### config.mk
export PLATFORM = ihp-sg13g2
export DESIGN_NAME = serial_adder16
export DESIGN_NICKNAME = d
export VERILOG_FILES = /design/src/rtl/serial_adder16_pkg.sv /design/src/rtl/full_adder.sv /design/src/rtl/serial_adder16.sv
export SDC_FILE = /design/constraint.sdc
export NUM_CORES = 1
export LEC_CHECK = 0
export BUFFER_PORTS_ARGS = -buffer_cell sg13g2_buf_2
export CORE_MARGIN = 20
export CORE_UTILIZATION = 56
export DETAILED_ROUTE_END_ITERATION = 6
export PLACE_DENSITY = 0.85
export SLEW_MARGIN = 20
export SYNTH_ARGS = -nofsm -noshare
export SYNTH_HDL_FRONTEND = slang
export SYNTH_SLANG_ARGS = --single-unit
### constraint.sdc
create_clock -name clk -period 1.25 [get_ports clk]
set_input_delay 0.3125 -clock clk [delete_from_list [all_inputs] [get_ports clk]]
set_output_delay 0.3125 -clock clk [all_outputs]
set_load 0.02 [all_outputs]
### src/rtl/serial_adder16_pkg.sv
// Shared definitions for the bit-serial adder: default word width and FSM state encodings.
package serial_adder16_pkg;

    localparam int unsigned HackWordWidth = 16;

    typedef enum logic [1:0] {
        StIdle = 2'd0,
        StRun  = 2'd1,
        StDone = 2'd2
    } state_e;

endpackage

### src/rtl/full_adder.sv
// Single-bit full adder cell.
module full_adder (
    input  logic a,
    input  logic b,
    input  logic cin,
    output logic s,
    output logic co
);

    assign s  = a ^ b ^ cin;
    assign co = (a & b) | (a & cin) | (b & cin);

endmodule

### src/rtl/serial_adder16.sv
// Bit-serial WIDTH-bit adder: one bit per clock, LSB first, through one full_adder
// cell and a registered carry. start/busy/done handshake; result held until next completion.
module serial_adder16
    import serial_adder16_pkg::*;
#(
    parameter int unsigned WIDTH = HackWordWidth
) (
    input  logic             clk,
    input  logic             reset,
    input  logic             start,
    input  logic [WIDTH-1:0] a,
    input  logic [WIDTH-1:0] b,
    input  logic             cin,
    output logic             busy,
    output logic             done,
    output logic [WIDTH-1:0] sum,
    output logic             cout,
    output logic             overflow
);

    localparam int unsigned CntW = $clog2(WIDTH);
    localparam logic [CntW-1:0] LastCnt = CntW'(WIDTH - 1);

    state_e           state_q, state_d;
    logic [WIDTH-1:0] a_sh_q, b_sh_q, res_sh_q, sum_q;
    logic [CntW-1:0]  cnt_q;
    logic             carry_q, cout_q, overflow_q;
    logic             accept, last_bit;
    logic             fa_s, fa_co;
    logic [WIDTH-1:0] res_next;

    full_adder u_full_adder (
        .a   (a_sh_q[0]),
        .b   (b_sh_q[0]),
        .cin (carry_q),
        .s   (fa_s),
        .co  (fa_co)
    );

    assign last_bit = (cnt_q == LastCnt);
    assign res_next = {fa_s, res_sh_q[WIDTH-1:1]};

    always_comb begin
        state_d = state_q;
        accept  = 1'b0;
        unique case (state_q)
            StIdle: begin
                if (start) begin
                    state_d = StRun;
                    accept  = 1'b1;
                end
            end
            StRun: begin
                if (last_bit) state_d = StDone;
            end
            StDone: begin
                // A start in the done cycle chains straight into the next add.
                if (start) begin
                    state_d = StRun;
                    accept  = 1'b1;
                end else begin
                    state_d = StIdle;
                end
            end
            default: state_d = StIdle;
        endcase
    end

    always_ff @(posedge clk) begin
        if (reset) begin
            state_q    <= StIdle;
            a_sh_q     <= '0;
            b_sh_q     <= '0;
            res_sh_q   <= '0;
            sum_q      <= '0;
            cnt_q      <= '0;
            carry_q    <= 1'b0;
            cout_q     <= 1'b0;
            overflow_q <= 1'b0;
        end else begin
            state_q <= state_d;
            if (accept) begin
                a_sh_q  <= a;
                b_sh_q  <= b;
                carry_q <= cin;
                cnt_q   <= '0;
            end else if (state_q == StRun) begin
                res_sh_q <= res_next;
                a_sh_q   <= a_sh_q >> 1;
                b_sh_q   <= b_sh_q >> 1;
                carry_q  <= fa_co;
                cnt_q    <= cnt_q + CntW'(1);
                if (last_bit) begin
                    // carry_q is the carry into the MSB on this cycle.
                    sum_q      <= res_next;
                    cout_q     <= fa_co;
                    overflow_q <= carry_q ^ fa_co;
                end
            end
        end
    end

    assign busy     = (state_q == StRun);
    assign done     = (state_q == StDone);
    assign sum      = sum_q;
    assign cout     = cout_q;
    assign overflow = overflow_q;

endmodule

### ihp-sg13g2_excerpts/config.mk
# Some lines of ihp-sg13g2/config.mk
# The design's config.mk overrides what is set with ?=.
export DONT_USE_CELLS += \
sg13g2_lgcp_1 \
sg13g2_sighold \
sg13g2_slgcp_1 \
sg13g2_dfrbp_2
export IO_PLACER_V ?= Metal2
export IO_PLACER_H ?= Metal3
export MIN_ROUTING_LAYER    ?= Metal2
export MAX_ROUTING_LAYER    ?= Metal5
### ihp-sg13g2_excerpts/tech.lef
# Some lines of ihp-sg13g2/lef/sg13g2_tech.lef
LAYER Metal2
  TYPE ROUTING ;
  DIRECTION VERTICAL ;
  PITCH 0.48 ;
  WIDTH 0.20 ;
END Metal2
LAYER Metal3
  TYPE ROUTING ;
  DIRECTION HORIZONTAL ;
  PITCH 0.42 ;
  WIDTH 0.20 ;
END Metal3
LAYER Metal4
  TYPE ROUTING ;
  DIRECTION VERTICAL ;
  PITCH 0.48 ;
  WIDTH 0.20 ;
END Metal4
LAYER Metal5
  TYPE ROUTING ;
  DIRECTION HORIZONTAL ;
  PITCH 0.42 ;
  WIDTH 0.20 ;
END Metal5
# Some lines of ihp-sg13g2/lef/sg13g2_stdcell.lef
SITE CoreSite
  CLASS CORE ;
  SIZE 0.48 BY 3.78 ;
END CoreSite
### ihp-sg13g2_excerpts/setRC.tcl
# Some lines of ihp-sg13g2/setRC.tcl
# kohm/um and pF/um, for estimates until the routed wires are extracted.
set_layer_rc -layer Metal2 -resistance 2.53519E-03 -capacitance 1.69121E-04
set_layer_rc -layer Metal3 -resistance 1.54329E-03 -capacitance 1.82832E-04
set_layer_rc -layer Metal4 -resistance 6.31424E-04 -capacitance 1.66454E-04
set_layer_rc -layer Metal5 -resistance 6.84051E-04 -capacitance 8.57431E-05
set_wire_rc -signal -resistance 2.07259E-03 -capacitance 1.73072E-04
set_wire_rc -clock -resistance 2.48603E-03 -capacitance 1.44812E-04
### ihp-sg13g2_excerpts/cells.lib
/* Parts of the Liberty data used for synthesis and timing (excerpt, values as in the source). It
   holds, for a selection of cell families, the type with the most instances after synthesis (run
   1). Some cells of the worst setup path after layout (run 1) are included. Delay tables are given
   for some arcs of that path. Further tables are examples, with their first few index points only.
   Other cells, attributes and tables are omitted. */
/* ihp-sg13g2/lib/sg13g2_stdcell_typ_1p20V_25C.lib */
library (sg13g2_stdcell_typ_1p20V_25C) {
  delay_model : table_lookup;
  capacitive_load_unit (1,pf);
  leakage_power_unit : "1pW";
  time_unit : "1ns";
  voltage_unit : "1V";
  nom_temperature : 25;
  nom_voltage : 1.2;
  operating_conditions (sg13g2_stdcell_typ_1p20V_25C) {
    process : 1;
    temperature : 25;
    voltage : 1.2;
  }
  lu_table_template (TIMING_DELAY_7x7ds1) {
    variable_1 : input_net_transition;
    variable_2 : total_output_net_capacitance;
  }
  power_lut_template (passive_POWER_7x1ds1) {
    variable_1 : input_transition_time;
  }
  cell (sg13g2_buf_4) {
    area : 14.5152;
    pin (X) {
      direction : "output";
      function : "A";
      max_capacitance : 1.2;
      timing () {
        related_pin : "A";
        timing_sense : positive_unate;
        timing_type : combinational;
        cell_rise (TIMING_DELAY_7x7ds1) {
          index_1 ("0.0186, 0.0966, 0.174, 0.3294, 0.6408, 1.263, 2.5074");
          index_2 ("0.001, 0.0936, 0.156, 0.2592, 0.432, 0.72, 1.2");
          values ( \
            "0.0708627, 0.146472, 0.190494, 0.262318, 0.382614, 0.582578, 0.915767", \
            "0.112562, 0.189354, 0.233147, 0.305124, 0.425221, 0.625319, 0.958699", \
            "0.142069, 0.221334, 0.264958, 0.336668, 0.456993, 0.657009, 0.989728", \
            "0.186016, 0.270647, 0.313167, 0.384914, 0.504516, 0.704125, 1.03711", \
            "0.250398, 0.343617, 0.387176, 0.458528, 0.576566, 0.774763, 1.10751", \
            "0.343592, 0.452729, 0.497676, 0.567669, 0.685707, 0.882699, 1.21466", \
            "0.476174, 0.609273, 0.659483, 0.731131, 0.84833, 1.04444, 1.3752" \
          );
        }
      }
    }
    pin (A) {
      direction : "input";
      capacitance : 0.00370215;
    }
  }
  cell (sg13g2_dfrbpq_1) {
    area : 48.9888;
    cell_leakage_power : 510.516;
    pin (Q) {
      direction : "output";
      function : "IQ";
      max_capacitance : 0.3;
    }
    pin (CLK) {
      direction : "input";
      capacitance : 0.00276968;
      internal_power () {
        rise_power (passive_POWER_7x1ds1) {
          index_1 ("0.0186, 0.0966");
          values ( \
            "0.0110468, 0.0106605" \
          );
        }
      }
    }
    pin (D) {
      direction : "input";
      capacitance : 0.00141962;
    }
    pin (RESET_B) {
      direction : "input";
      capacitance : 0.00508666;
    }
    ff (IQ,IQN) {
      clear : "RESET_B'";
      clocked_on : "CLK";
      next_state : "D";
    }
  }
  cell (sg13g2_inv_4) {
    area : 10.8864;
    pin (Y) {
      direction : "output";
      function : "!(A)";
      max_capacitance : 1.2;
      timing () {
        related_pin : "A";
        timing_sense : negative_unate;
        timing_type : combinational;
        cell_rise (TIMING_DELAY_7x7ds1) {
          index_1 ("0.0186, 0.0966, 0.174, 0.3294, 0.6408, 1.263, 2.5074");
          index_2 ("0.001, 0.0936, 0.156, 0.2592, 0.432, 0.72, 1.2");
          values ( \
            "0.01671, 0.0844096, 0.127816, 0.19952, 0.319393, 0.519524, 0.852236", \
            "0.031066, 0.126824, 0.17191, 0.243966, 0.363921, 0.563875, 0.897199", \
            "0.0379709, 0.16034, 0.210845, 0.285806, 0.406411, 0.6062, 0.939507", \
            "0.0459545, 0.212193, 0.275806, 0.363018, 0.491678, 0.694287, 1.02737", \
            "0.0547583, 0.287164, 0.373185, 0.487323, 0.642389, 0.864387, 1.20605", \
            "0.0626853, 0.384039, 0.507319, 0.662527, 0.868879, 1.14411, 1.53181", \
            "0.0663318, 0.503964, 0.678712, 0.903827, 1.19042, 1.56368, 2.05668" \
          );
        }
      }
    }
    pin (A) {
      direction : "input";
      capacitance : 0.0112211;
    }
  }
  cell (sg13g2_nand2_1) {
    area : 7.2576;
    cell_leakage_power : 81.2456;
    pin (Y) {
      direction : "output";
      function : "!(A*B)";
      max_capacitance : 0.3;
    }
    pin (A) {
      direction : "input";
      capacitance : 0.00288593;
    }
    pin (B) {
      direction : "input";
      capacitance : 0.00297812;
    }
  }
  cell (sg13g2_nand2b_2) {
    area : 14.5152;
    pin (Y) {
      direction : "output";
      function : "!(!A_N*B)";
      max_capacitance : 0.6;
      timing () {
        related_pin : "A_N";
        timing_sense : positive_unate;
        timing_type : combinational;
        cell_fall (TIMING_DELAY_7x7ds1) {
          index_1 ("0.0186, 0.0966, 0.174, 0.3294, 0.6408, 1.263, 2.5074");
          index_2 ("0.001, 0.0468, 0.078, 0.1296, 0.216, 0.36, 0.6");
          values ( \
            "0.0842136, 0.188233, 0.254974, 0.364938, 0.548765, 0.855287, 1.36588", \
            "0.122387, 0.226631, 0.293458, 0.40356, 0.587554, 0.894106, 1.40512", \
            "0.148539, 0.254066, 0.320917, 0.431082, 0.615266, 0.92166, 1.43262", \
            "0.18721, 0.295218, 0.362141, 0.472347, 0.656424, 0.963047, 1.47398", \
            "0.240283, 0.354225, 0.421262, 0.53126, 0.715459, 1.02227, 1.53309", \
            "0.305728, 0.43165, 0.497936, 0.608675, 0.79228, 1.09934, 1.60973", \
            "0.386684, 0.53154, 0.601177, 0.71073, 0.894434, 1.20021, 1.71059" \
          );
        }
      }
    }
    pin (A_N) {
      direction : "input";
      capacitance : 0.00219968;
    }
    pin (B) {
      direction : "input";
      capacitance : 0.00561566;
    }
  }
  cell (sg13g2_nor2_1) {
    area : 7.2576;
    cell_leakage_power : 82.9235;
    pin (Y) {
      direction : "output";
      function : "!(A+B)";
      max_capacitance : 0.3;
    }
    pin (A) {
      direction : "input";
      capacitance : 0.00304068;
    }
    pin (B) {
      direction : "input";
      capacitance : 0.00291906;
    }
  }
}
==> Use of the excerpt's cells after synthesis (run 1) <==
{ "synth_cell_usage": {"columns": ["cell", "n", "total_area_um2"], "rows": [
  ["dfrbpq_1", 72, 3527.2],
  ["nor2_1", 63, 457.2],
  ["nand2_1", 62, 450.0],
  ["buf_4", 2, 29.0],
  ["nand2b_2", 1, 14.5],
  ["inv_4", 1, 10.9],
  ["types not in the excerpt (22)", 155, 1816.1],
  ["total", 356, 6304.9]
]} }

==> Worst setup path after layout (run 1), arc by arc <==
Loads are pin plus wire capacitance. Wire resistance can move a delay away from a plain table lookup.
{ "layout_launch": {"path_type": "register -> output", "launch_clock_arrival_ns": 0.3281} }
{ "layout_path_arcs": {"columns": ["cell", "pins", "edge_in_out", "input_wire_delay_ns", "in_slew_ns", "fanout", "load_cap_pF", "cell_delay_ns"], "rows": [
  ["dfrbpq_1", "CLK -> Q", "rise -> fall", 0.0000, 0.0311, 2, 0.0058, 0.1719],
  ["nand2b_2", "A_N -> Y", "fall -> fall", 0.0000, 0.0272, 2, 0.0158, 0.1219],
  ["inv_4", "A -> Y", "fall -> rise", 0.0002, 0.0642, 2, 0.0127, 0.0357],
  ["buf_8", "A -> X", "rise -> rise", 0.0001, 0.0279, 7, 0.0304, 0.0718],
  ["buf_4", "A -> X", "rise -> rise", 0.0003, 0.0281, 1, 0.0283, 0.0979]
]} }
{ "layout_path_end": {"t_arrival_ns": 0.8288, "required_time_ns": 0.9375, "setup_slack_ns": 0.1087} }

==> results of run 1 <==
==> worst paths after layout <==
path                      startpoint                       to  slack [ps]
max          state_q[1]$_SDFFE_PP0P_                     busy         110
max reg2reg  state_q[1]$_SDFFE_PP0P_     sum[10]$_SDFFE_PP0P_         120
min reg2reg      sum[1]$_SDFFE_PP0P_      sum[1]$_SDFFE_PP0P_         300
min                            reset  b_sh_q[14]$_SDFFE_PP0P_         150
==> kinds of logic (layout without fill, tap and decap cells) <==
logic type | count (synthesis) | after routing
xor gates and xnor gates | 6 | 6
buffers and inverters | 26 | 124
and+or+nand+nor | 181 | 181
AOI/OAI and AO/OA | 43 | 43
other | 1 | 72
DFF | 72 | 72
muxes | 27 | 27
==> metrics by stage <==
step                      power [mW]  setup WS (ps)  utilization [%]  cell area (um^2)  cells
after floorplan                 3.58            305                -              6820    427
after global placement          3.66            174             68.4              7370    498
after detailed placement        3.68            136             68.4              7370    498
after CTS                       5.29           3.45             72.6              7820    524
after global routing            5.43           20.0             72.7              7840    525
final                           5.26            109             72.7              7840    525
==> worst max-delay path, stage by stage (launching register included) <==
cell and delay, ps:
dfrbpq_1 170, nand2b_2 120, inv_4 40, buf_8 70, buf_4 100
==> what timing repair did <==
item | 4_1_cts | 5_1_grt
resized for setup | 3 | 1
setup buffers | 1 | 1
gates cloned | 0 | 0
endpoints found under the setup margin | 1 | 1
==> sequential cells by signal, summed over array words and instances, names as in the netlist <==
name      flops
carry_q       1
res_sh_q     15
overflow      1
state_q       2
cout          1
b_sh_q       16
cnt_q         4
sum          16
a_sh_q       16
==> final cells by class <==
cell class / count / area [um^2]
clock inverter: 8 / 43.5
clock buffer: 17 / 392
inverter: 1 / 10.9
fill: 496 / 2940
tie: 72 / 523
sequential: 72 / 3530
timing repair buffer: 98 / 858
multi-input combinational: 257 / 2480
==> per-layer routing <==
| layer | vias up | track usage, % |
|---|---|---|
| Metal1 | 1499 | - |
| Metal2 | 1145 | 19.2 |
| Metal3 | 43 | 10.3 |
| Metal4 | 0 | 0 |
| Metal5 | - | 0 |
==> cells in the mapped netlist, types with 2 or more instances <==
library cell | n | area [um^2]
dfrbpq_1 | 72 | 3530
nor2_1 | 63 | 457
nand2_1 | 62 | 450
nor3_1 | 32 | 290
a21oi_1 | 29 | 263
mux2_1 | 27 | 490
buf_1 | 11 | 79.8
a21oi_2 | 10 | 145
nand2_2 | 10 | 109
buf_2 | 8 | 72.6
buf_8 | 4 | 94.3
a22oi_1 | 3 | 32.5
nand2b_1 | 3 | 27.2
xnor2_1 | 3 | 43.5
xor2_1 | 3 | 43.5
buf_4 | 2 | 29.0
nand4_1 | 2 | 21.8
nor2b_1 | 2 | 18.1
==> where the power goes <==
part,internal (mW),switching (mW),total (mW)
clock,0.983,0.610,1.59
sequential,3.24,0.0390,3.28
combinational,0.182,0.205,0.387
==> impl_results.rst, run 1 <==
.. list-table::
   :header-rows: 1

   * - Metric
     - Value
   * - Topmost layer with routed signal wires
     - Metal4
   * - TritonCTS buffer count
     - 17
   * - Initial cell density of the core
     - 58.5%
   * - Compound-Gate Fraction of Synth Area
     - 7.14%
   * - WP data required
     - 940 ps
   * - Slew at the pin closest to its max-slew limit
     - 198 ps
   * - Clock latency of the later-clocked register in the worst-skew pair
     - 340 ps
   * - Hold-fix buffer count after cts
     - 0
   * - Synth Cell Area
     - 0.00631 mm^2
   * - Aggregate global routing overflow
     - 0
   * - Hold slack final
     - 149 ps
   * - # H-tree levels
     - 4
   * - Worst IR drop on VDD
     - 6.61 mV
   * - Length of routed Metal4 wiring
     - 229 um
   * - Number of pins with negative max-slew slack in the final report
     - 0
   * - Post-route clock period utilization
     - 91.3%
   * - Max Freq
     - 876 MHz
   * - Top fanout value on the critical path
     - 7
   * - Number of distinct library cells after synthesis
     - 28
   * - Mean routed wirelength per cell
     - 20.2 um
   * - Max-fanout violation count
     - 1
   * - Fraction of the mapped netlist area in simple logic gates
     - 23.1%
   * - Initial DRT Pass Iterations
     - 4
   * - Post-detailed-route DRC marker count
     - 0
   * - I/O Buffers
     - 55
   * - Metal3 wire length
     - 4.31 mm
   * - Gr usage total
     - 7.09%
   * - Number of rows in the core area
     - 27
   * - HP Class
     - in2reg
   * - Post-synthesis xor/xnor area fraction
     - 1.38%
   * - Die span in y
     - 146 um
   * - Tap cell instance count
     - 0
   * - Setup_tns
     - 0 ps
   * - Top-level port count
     - 56
   * - Number of endpoints failing setup at the final stage
     - 0
   * - Width of the chip
     - 146 um
   * - Unrepaired setup endpoints after global routing
     - false
   * - Routed Metal2 length
     - 6.08 mm
   * - Diodes inserted
     - 0
   * - Antenna-violating nets left
     - 0
   * - Global-route wire length before repair
     - 17.1 mm
   * - Clock Tree Root
     - buf_4
   * - Post-detailed-placement half-perimeter wirelength
     - 8.29 mm
   * - Headroom to the max-slew limit
     - 92.1%
   * - Number of global-route vias before repair
     - 2,742
   * - Max clock buf depth
     - 2
   * - Sequential cell area fraction in the yosys report
     - 55.9%
   * - Count of yosys warnings during synthesis
     - 1
   * - Violations in the final reports
     - fanout limit
   * - Detailed-route vias per instance
     - 5.12
   * - Synthesized area divided by synthesized cell count
     - 17.7 um^2
   * - Clock-pin transition on the worst setup and hold timing paths
     - 30 ps
   * - Final wirelength
     - 10.6 mm
   * - Worst clock skew on the final layout
     - 7.62 ps
   * - DR vias
     - 2,687
   * - Primary flip-flop cell chosen by synthesis mapping
     - dfrbpq_1
   * - Final-report hold violation count
     - 0
   * - Maximum number of pins on one net before global-route repair
     - 17
   * - CTS tree
     - built
   * - Final critical path time including I/O delays and setup
     - 1140 ps
   * - Max capacitance violation total
     - 0
   * - Worst path arrival time
     - 830 ps
   * - Capturing element type of the critical path
     - primary output
   * - Antenna violations before repair
     - 0
   * - Largest family of logic cells by synthesized area
     - simple AND/OR/NAND/NOR gates
   * - DRT iter0 DRCs
     - 186
   * - Outcome
     - finished with violations
   * - Final RePlAce weighted congestion
     - 0.518
   * - Number of sinks driven by the clock tree
     - 72
   * - Post-synthesis instance total
     - 356
   * - Most frequent cells in the layout
     - 72 x tiehi, 71 x dfrbpq_1, 64 x buf_2
   * - Power density normalized to cell area
     - 670 mW/mm^2
   * - Floorplan core area
     - 0.0108 mm^2
   * - Hold path depth
     - 2
   * - Portion of netlist area occupied by mux cells
     - 7.77%
   * - Area enclosed by the die boundary
     - 0.0213 mm^2
   * - Share of post-route cells with drive strength above 1
     - 20.8%
   * - Area added between synthesis and finish
     - 24.3%
   * - Most common library cell in the layout ignoring fill and taps
     - tiehi
   * - FF+latch count, synth
     - 72
   * - WS Path Type
     - reg2out
   * - Leakage power summed over all cells
     - 226 nW
   * - Worst Reg2Reg Path Length in Cells
     - 6
   * - Number of nets in the final layout
     - 555
   * - Element type at the critical path start
     - flip-flop
Note: power is estimated with default switching activity, not from simulation.
==> inputs of run 2 (changes only) <==
--- a/config.mk
+++ b/config.mk
@@ -7,4 +7,5 @@
 export LEC_CHECK = 0
 export BUFFER_PORTS_ARGS = -buffer_cell sg13g2_buf_2
+export CAP_MARGIN = 20
 export CORE_MARGIN = 20
 export CORE_UTILIZATION = 56
==> constraint.sdc (replaced) <==
create_clock -name clk -period 1.25 [get_ports clk]
set_input_delay 0.1875 -clock clk [delete_from_list [all_inputs] [get_ports clk]]
set_output_delay 0.1875 -clock clk [all_outputs]
set_load 0.02 [all_outputs]
==> impl_results.rst, run 2 (synthesized netlist as in run 1, its figures left out) <==
.. list-table::
   :header-rows: 1

   * - Metric
     - Value
   * - WS Path Type
     - reg2out
   * - Routed Metal2 length
     - 5.97 mm
   * - Number of rows in the core area
     - 27
   * - Most frequent cells in the layout
     - 72 x tiehi, 71 x dfrbpq_1, 63 x nor2_1, 63 x buf_2, 62 x nand2_1
   * - Final-report hold violation count
     - 0
   * - Worst slack, placed
     - 131 ps
   * - Cell internal pwr
     - 4.40 mW
   * - Gr usage total
     - 7.14%
   * - # H-tree levels
     - 4
   * - Sequential fraction of design power
     - 62.4%
   * - Element type at the critical path start
     - flip-flop
   * - Width of the chip
     - 146 um
   * - Max capacitance violation total
     - 0
   * - Capturing element type of the critical path
     - primary output
   * - Max Freq
     - 850 MHz
   * - Initial cell density of the core
     - 58.5%
   * - DR vias
     - 2,721
   * - Number of sinks driven by the clock tree
     - 72
   * - DRT iter0 DRCs
     - 103
   * - Combinational power share
     - 7.3%
   * - Critical Path Source
     - state_q[1]$_SDFFE_PP0P_
   * - Area enclosed by the die boundary
     - 0.0213 mm^2
   * - Final RePlAce weighted congestion
     - 0.523
   * - Top-level port count
     - 56
   * - Number of endpoints failing setup at the final stage
     - 0
   * - WP data required
     - 1060 ps
   * - Headroom to the max-slew limit
     - 91.1%
   * - Final Total Pwr
     - 5.25 mW
   * - Detailed-route vias per instance
     - 5.18
   * - Unrepaired setup endpoints after global routing
     - false
   * - Number of pins with negative max-slew slack in the final report
     - 0
   * - Outcome
     - finished with violations
   * - Most common library cell in the layout ignoring fill and taps
     - tiehi
   * - HP Class
     - in2reg
   * - Metal3 wire length
     - 4.34 mm
   * - Summed area of non-filler cells in the final layout
     - 0.00782 mm^2
   * - Mean routed wirelength per cell
     - 20.2 um
   * - Clock Tree Root
     - buf_4
   * - Die span in y
     - 146 um
   * - Area added between synthesis and finish
     - 24.1%
   * - Hold slack final
     - 27.9 ps
   * - Slew at the pin closest to its max-slew limit
     - 224 ps
   * - Clock-pin transition on the worst setup and hold timing paths
     - 30 ps
   * - Fraction of power spent switching nets
     - 16.2%
   * - Source of the worst hold timing path
     - b[15]
   * - Antenna-violating nets left
     - 0
   * - Share of post-route cells with drive strength above 1
     - 20.2%
   * - CTS tree
     - built
   * - Max clock buf depth
     - 2
   * - I/O Buffers
     - 55
   * - TritonCTS buffer count
     - 17
   * - Post-route clock period utilization
     - 94.1%
   * - Final wirelength
     - 10.6 mm
   * - Violations in the final reports
     - fanout limit
   * - Worst IR drop on VDD
     - 8.11 mV
   * - Worst clock skew on the final layout
     - 1.88 ps
   * - Aggregate global routing overflow
     - 0
   * - Top fanout value on the critical path
     - 8
   * - DP Area
     - 0.00736 mm^2
   * - Final critical path time including I/O delays and setup
     - 1180 ps
   * - Power spent charging and discharging nets
     - 0.852 mW
   * - Tap cell instance count
     - 0
   * - Setup WS post-layout
     - 73.8 ps
   * - Worst path arrival time
     - 990 ps
   * - Max-fanout violation count
     - 1
   * - Initial DRT Pass Iterations
     - 4
   * - Floorplan core area
     - 0.0108 mm^2
   * - Length of routed Metal4 wiring
     - 280 um
   * - Antenna violations before repair
     - 0
   * - Reg2reg start
     - cnt_q[0]$_SDFFE_PP0P_
   * - Post-detailed-placement half-perimeter wirelength
     - 8.36 mm
   * - Post-Route Utilization
     - 72.6%
   * - Diodes inserted
     - 0
   * - Maximum number of pins on one net before global-route repair
     - 17
   * - Power density normalized to cell area
     - 671 mW/mm^2
   * - Setup_tns
     - 0 ps
   * - Post-detailed-route DRC marker count
     - 0
   * - Post-placement cell count
     - 499
   * - Count of placed standard cells in the final layout, fillers left out
     - 525
   * - Clock network fraction of total power
     - 30.3%
   * - Number of global-route vias before repair
     - 2,912
   * - Number of nets in the final layout
     - 555
   * - Leakage power summed over all cells
     - 226 nW
   * - Global-route wire length before repair
     - 17.4 mm
   * - Clock latency of the later-clocked register in the worst-skew pair
     - 330 ps
run 2: repair_timing:
action / 4_1_cts / 5_1_grt
gates resized for setup: 3 / 1
hold buffers: 0 / 0
endpoints found under the setup margin: 1 / 1
setup buffers: 1 / 0
run 2: critical path, stage by stage, from the launching register on:
cell and delay, ps:
dfrbpq_1 180, nand2b_2 130, inv_4 60, buf_2 110
buf_8 80, buf_2 100
run 2: power groups by stage:
stage | Combinational, mW | Clock [mW] | Sequential, mW
floorplan | 0.283 | 0 | 3.29
global placement | 0.357 | 0 | 3.30
detailed placement | 0.367 | 0 | 3.31
CTS | 0.377 | 1.63 | 3.28
global route | 0.429 | 1.71 | 3.28
finish | 0.381 | 1.59 | 3.28
run 2: final timing paths:
check | depth (start not counted) | slack, ps | endpoint
hold reg to reg | 2 | 290 | sum[0]$_SDFFE_PP0P_
hold / removal | 3 | 30 | b_sh_q[15]$_SDFFE_PP0P_
setup reg to reg | 5 | 160 | overflow$_SDFFE_PP0P_
setup / recovery | 5 | 70 | busy
run 2: area by class of cell:
cell class | instances | area [um^2]
timing repair buffer | 98 | 842
sequential | 72 | 3530
inverter | 1 | 10.9
clock inverter | 8 | 43.5
multi-input combinational | 257 | 2480
tie | 72 | 523
fill | 505 | 2950
clock buffer | 17 | 392
run 2: per-layer routing:
| layer | part of all wire [%] | GRT usage (%) | vias to the layer above |
|---|---|---|---|
| Metal1 | - | - | 1504 |
| Metal5 | 0 | 0 | - |
| Metal2 | 56 | 19.0 | 1168 |
| Metal3 | 41 | 10.6 | 49 |
| Metal4 | 2.6 | 0 | 0 |
==> inputs of run 3 (changes only) <==
Settings changed: PLACE_DENSITY 0.85 to default, PLACE_DENSITY_LB_ADDON from default to 0.1.
==> impl_results.rst, run 3 (synthesized netlist as in run 1, its figures left out) <==
.. list-table::
   :header-rows: 1

   * - Metric
     - Value
   * - Outcome
     - finished with violations
   * - Violations in the final reports
     - fanout limit
   * - Slew at the pin closest to its max-slew limit
     - 247 ps
   * - CTS tree
     - built
   * - Capture instance of the worst register-to-register path
     - sum[5]$_SDFFE_PP0P_
   * - TritonCTS buffer count
     - 17
   * - Maximum number of pins on one net before global-route repair
     - 17
   * - Die span in y
     - 146 um
   * - Largest delay contributor family on the critical path
     - buffers and inverters
   * - Max clock buf depth
     - 2
   * - Area enclosed by the die boundary
     - 0.0213 mm^2
   * - Number of nets in the final layout
     - 556
   * - Stage delay of the slowest cell on the critical path
     - 180 ps
   * - Max capacitance violation total
     - 0
   * - Global-route wire length before repair
     - 17.0 mm
   * - Register-to-register path setup slack
     - 150 ps
   * - Worst IR drop on VDD
     - 8.63 mV
   * - WP data required
     - 1060 ps
   * - Final Total Pwr
     - 5.27 mW
   * - Hold path depth
     - 3
   * - Post-placement cell count
     - 500
   * - Number of rows in the core area
     - 27
   * - DR vias
     - 2,623
   * - Clock latency of the later-clocked register in the worst-skew pair
     - 340 ps
   * - Gr usage total
     - 7.04%
   * - Post-Route Utilization
     - 73.1%
   * - Ordered list of cells on the worst path
     - nand2b_2 -> inv_4 -> buf_4 -> buf_8 -> buf_8
   * - Count of placed standard cells in the final layout, fillers left out
     - 526
   * - Final critical path time including I/O delays and setup
     - 1150 ps
   * - Most common library cell in the layout ignoring fill and taps
     - tiehi
   * - Worst path slowest cell
     - dfrbpq_1
   * - Top fanout value on the critical path
     - 8
   * - Number of endpoints failing setup at the final stage
     - 0
   * - Fraction of power spent switching nets
     - 16.4%
   * - Setup_tns
     - 0 ps
   * - Leakage power summed over all cells
     - 221 nW
   * - Setup WS post-layout
     - 96.2 ps
   * - Cell internal pwr
     - 4.40 mW
   * - Combinational power share
     - 7.3%
   * - Worst Reg2Reg Path Length in Cells
     - 5
   * - End point of the worst hold path
     - b_sh_q[15]$_SDFFE_PP0P_
   * - Aggregate global routing overflow
     - 0
   * - Tap cell instance count
     - 0
   * - Capturing element type of the critical path
     - primary output
   * - Top-level port count
     - 56
   * - Floorplan core area
     - 0.0108 mm^2
   * - Post-route clock period utilization
     - 92.3%
   * - Final wirelength
     - 10.3 mm
   * - # H-tree levels
     - 4
   * - Unrepaired setup endpoints after global routing
     - false
   * - Antenna-violating nets left
     - 0
   * - Element type at the critical path start
     - flip-flop
   * - Worst path arrival time
     - 970 ps
   * - Number of sinks driven by the clock tree
     - 72
   * - Max Freq
     - 867 MHz
   * - Post-detailed-route DRC marker count
     - 0
   * - Width of the chip
     - 146 um
   * - Fillers
     - 515
   * - Clock Tree Root
     - buf_4
   * - WS Path Type
     - reg2out
   * - Max-fanout violation count
     - 1
   * - Clock network fraction of total power
     - 30.6%
   * - Initial cell density of the core
     - 58.5%
   * - Worst slack, placed
     - 150 ps
   * - Number of global-route vias before repair
     - 2,837
   * - Reg2reg start
     - cnt_q[0]$_SDFFE_PP0P_
   * - Clock-pin transition on the worst setup and hold timing paths
     - 30 ps
   * - Mean routed wirelength per cell
     - 19.6 um
   * - Number of pins with negative max-slew slack in the final report
     - 0
   * - Most frequent cells in the layout
     - 72 x tiehi, 71 x dfrbpq_1, 63 x nor2_1
   * - Post-detailed-placement half-perimeter wirelength
     - 7.98 mm
   * - Power spent charging and discharging nets
     - 0.865 mW
   * - DRT iter0 DRCs
     - 106
   * - Headroom to the max-slew limit
     - 90.2%
   * - Worst clock skew on the final layout
     - 7.61 ps
   * - Most common cell type on the critical path
     - buf_8
   * - I/O Buffers
     - 55
   * - Hold-fix buffer count after cts
     - 0
   * - Detailed-route vias per instance
     - 4.99
   * - Final RePlAce weighted congestion
     - 0.514
   * - Total stage count of the critical path
     - 5
   * - Share of post-route cells with drive strength above 1
     - 19.6%
   * - Sequential fraction of design power
     - 62.2%
   * - Final-report hold violation count
     - 0
   * - HP Class
     - in2reg
   * - Area added between synthesis and finish
     - 24.9%
   * - Diodes inserted
     - 0
   * - Initial DRT Pass Iterations
     - 4
   * - Antenna violations before repair
     - 0
   * - Power density normalized to cell area
     - 669 mW/mm^2
   * - Buffering stage count on the worst path with inverters included
     - 4
   * - Source of the worst hold timing path
     - b[15]
-- run 3: cell type report --
cell class                      count  area (um^2)  area share [%]
Sequential cell                    72         3530            44.8
Multi-Input combinational cell    257         2480            31.5
Timing Repair Buffer               99          893            11.3
Tie cell                           72          523            6.64
Clock buffer                       17          392            4.98
Clock inverter                      8         43.5           0.553
Inverter                            1         10.9           0.138
-- run 3: worst register-to-register path, delay by kind of cell (launching register included) --
| family | cells | stage delay [ps] |
|---|---|---|
| buf+inv | 1 | 150 |
| flops | 1 | 230 |
| compound gates | 1 | 70 |
| simple gates | 3 | 530 |
-- run 3: metrics by stage --
stage	instance area [um^2]	hold WS, ps
2_1_floorplan	6820	273
6_report	7870	23.4
3_5_place_dp	7390	290
5_1_grt	7870	11.4
3_3_place_gp	7390	283
4_1_cts	7840	11.4
-- run 3: power groups by stage --
stage / logic (mW) / registers [mW] / clock network [mW]
4_1_cts: 0.372 / 3.27 / 1.64
3_5_place_dp: 0.367 / 3.31 / 0
5_1_grt: 0.431 / 3.28 / 1.74
6_report: 0.383 / 3.28 / 1.61
2_1_floorplan: 0.283 / 3.29 / 0
3_3_place_gp: 0.361 / 3.30 / 0
-- run 3: per-layer routing --
metal   track usage, %  vias up  wire [um]
Metal2            18.7     1089       5950
Metal5               0        -          0
Metal1               -     1501          -
Metal3            10.4       33       4180
Metal4               0        0        162
-- run 3: worst max path at each step --
stage / start / end / slack, ps
after floorplan: cnt_q[0]$_SDFFE_PP0P_ / sum[10]$_SDFFE_PP0P_ / 330
after global placement: state_q[0]$_SDFFE_PP0P_ / carry_q$_SDFFE_PP0P_ / 210
after detailed placement: cnt_q[0]$_SDFFE_PP0P_ / sum[3]$_SDFFE_PP0P_ / 150
after CTS: state_q[0]$_SDFFE_PP0P_ / busy / 1
after global routing: state_q[1]$_SDFFE_PP0P_ / busy / 6
final: state_q[1]$_SDFFE_PP0P_ / busy / 100
-- run 3: repair_timing --
item / 4_1_cts / 5_1_grt
cloned: 0 / 0
gates resized for setup: 2 / 4
endpoints found under the setup margin: 1 / 1
setup buffers: 1 / 0
pin swaps: 0 / 0
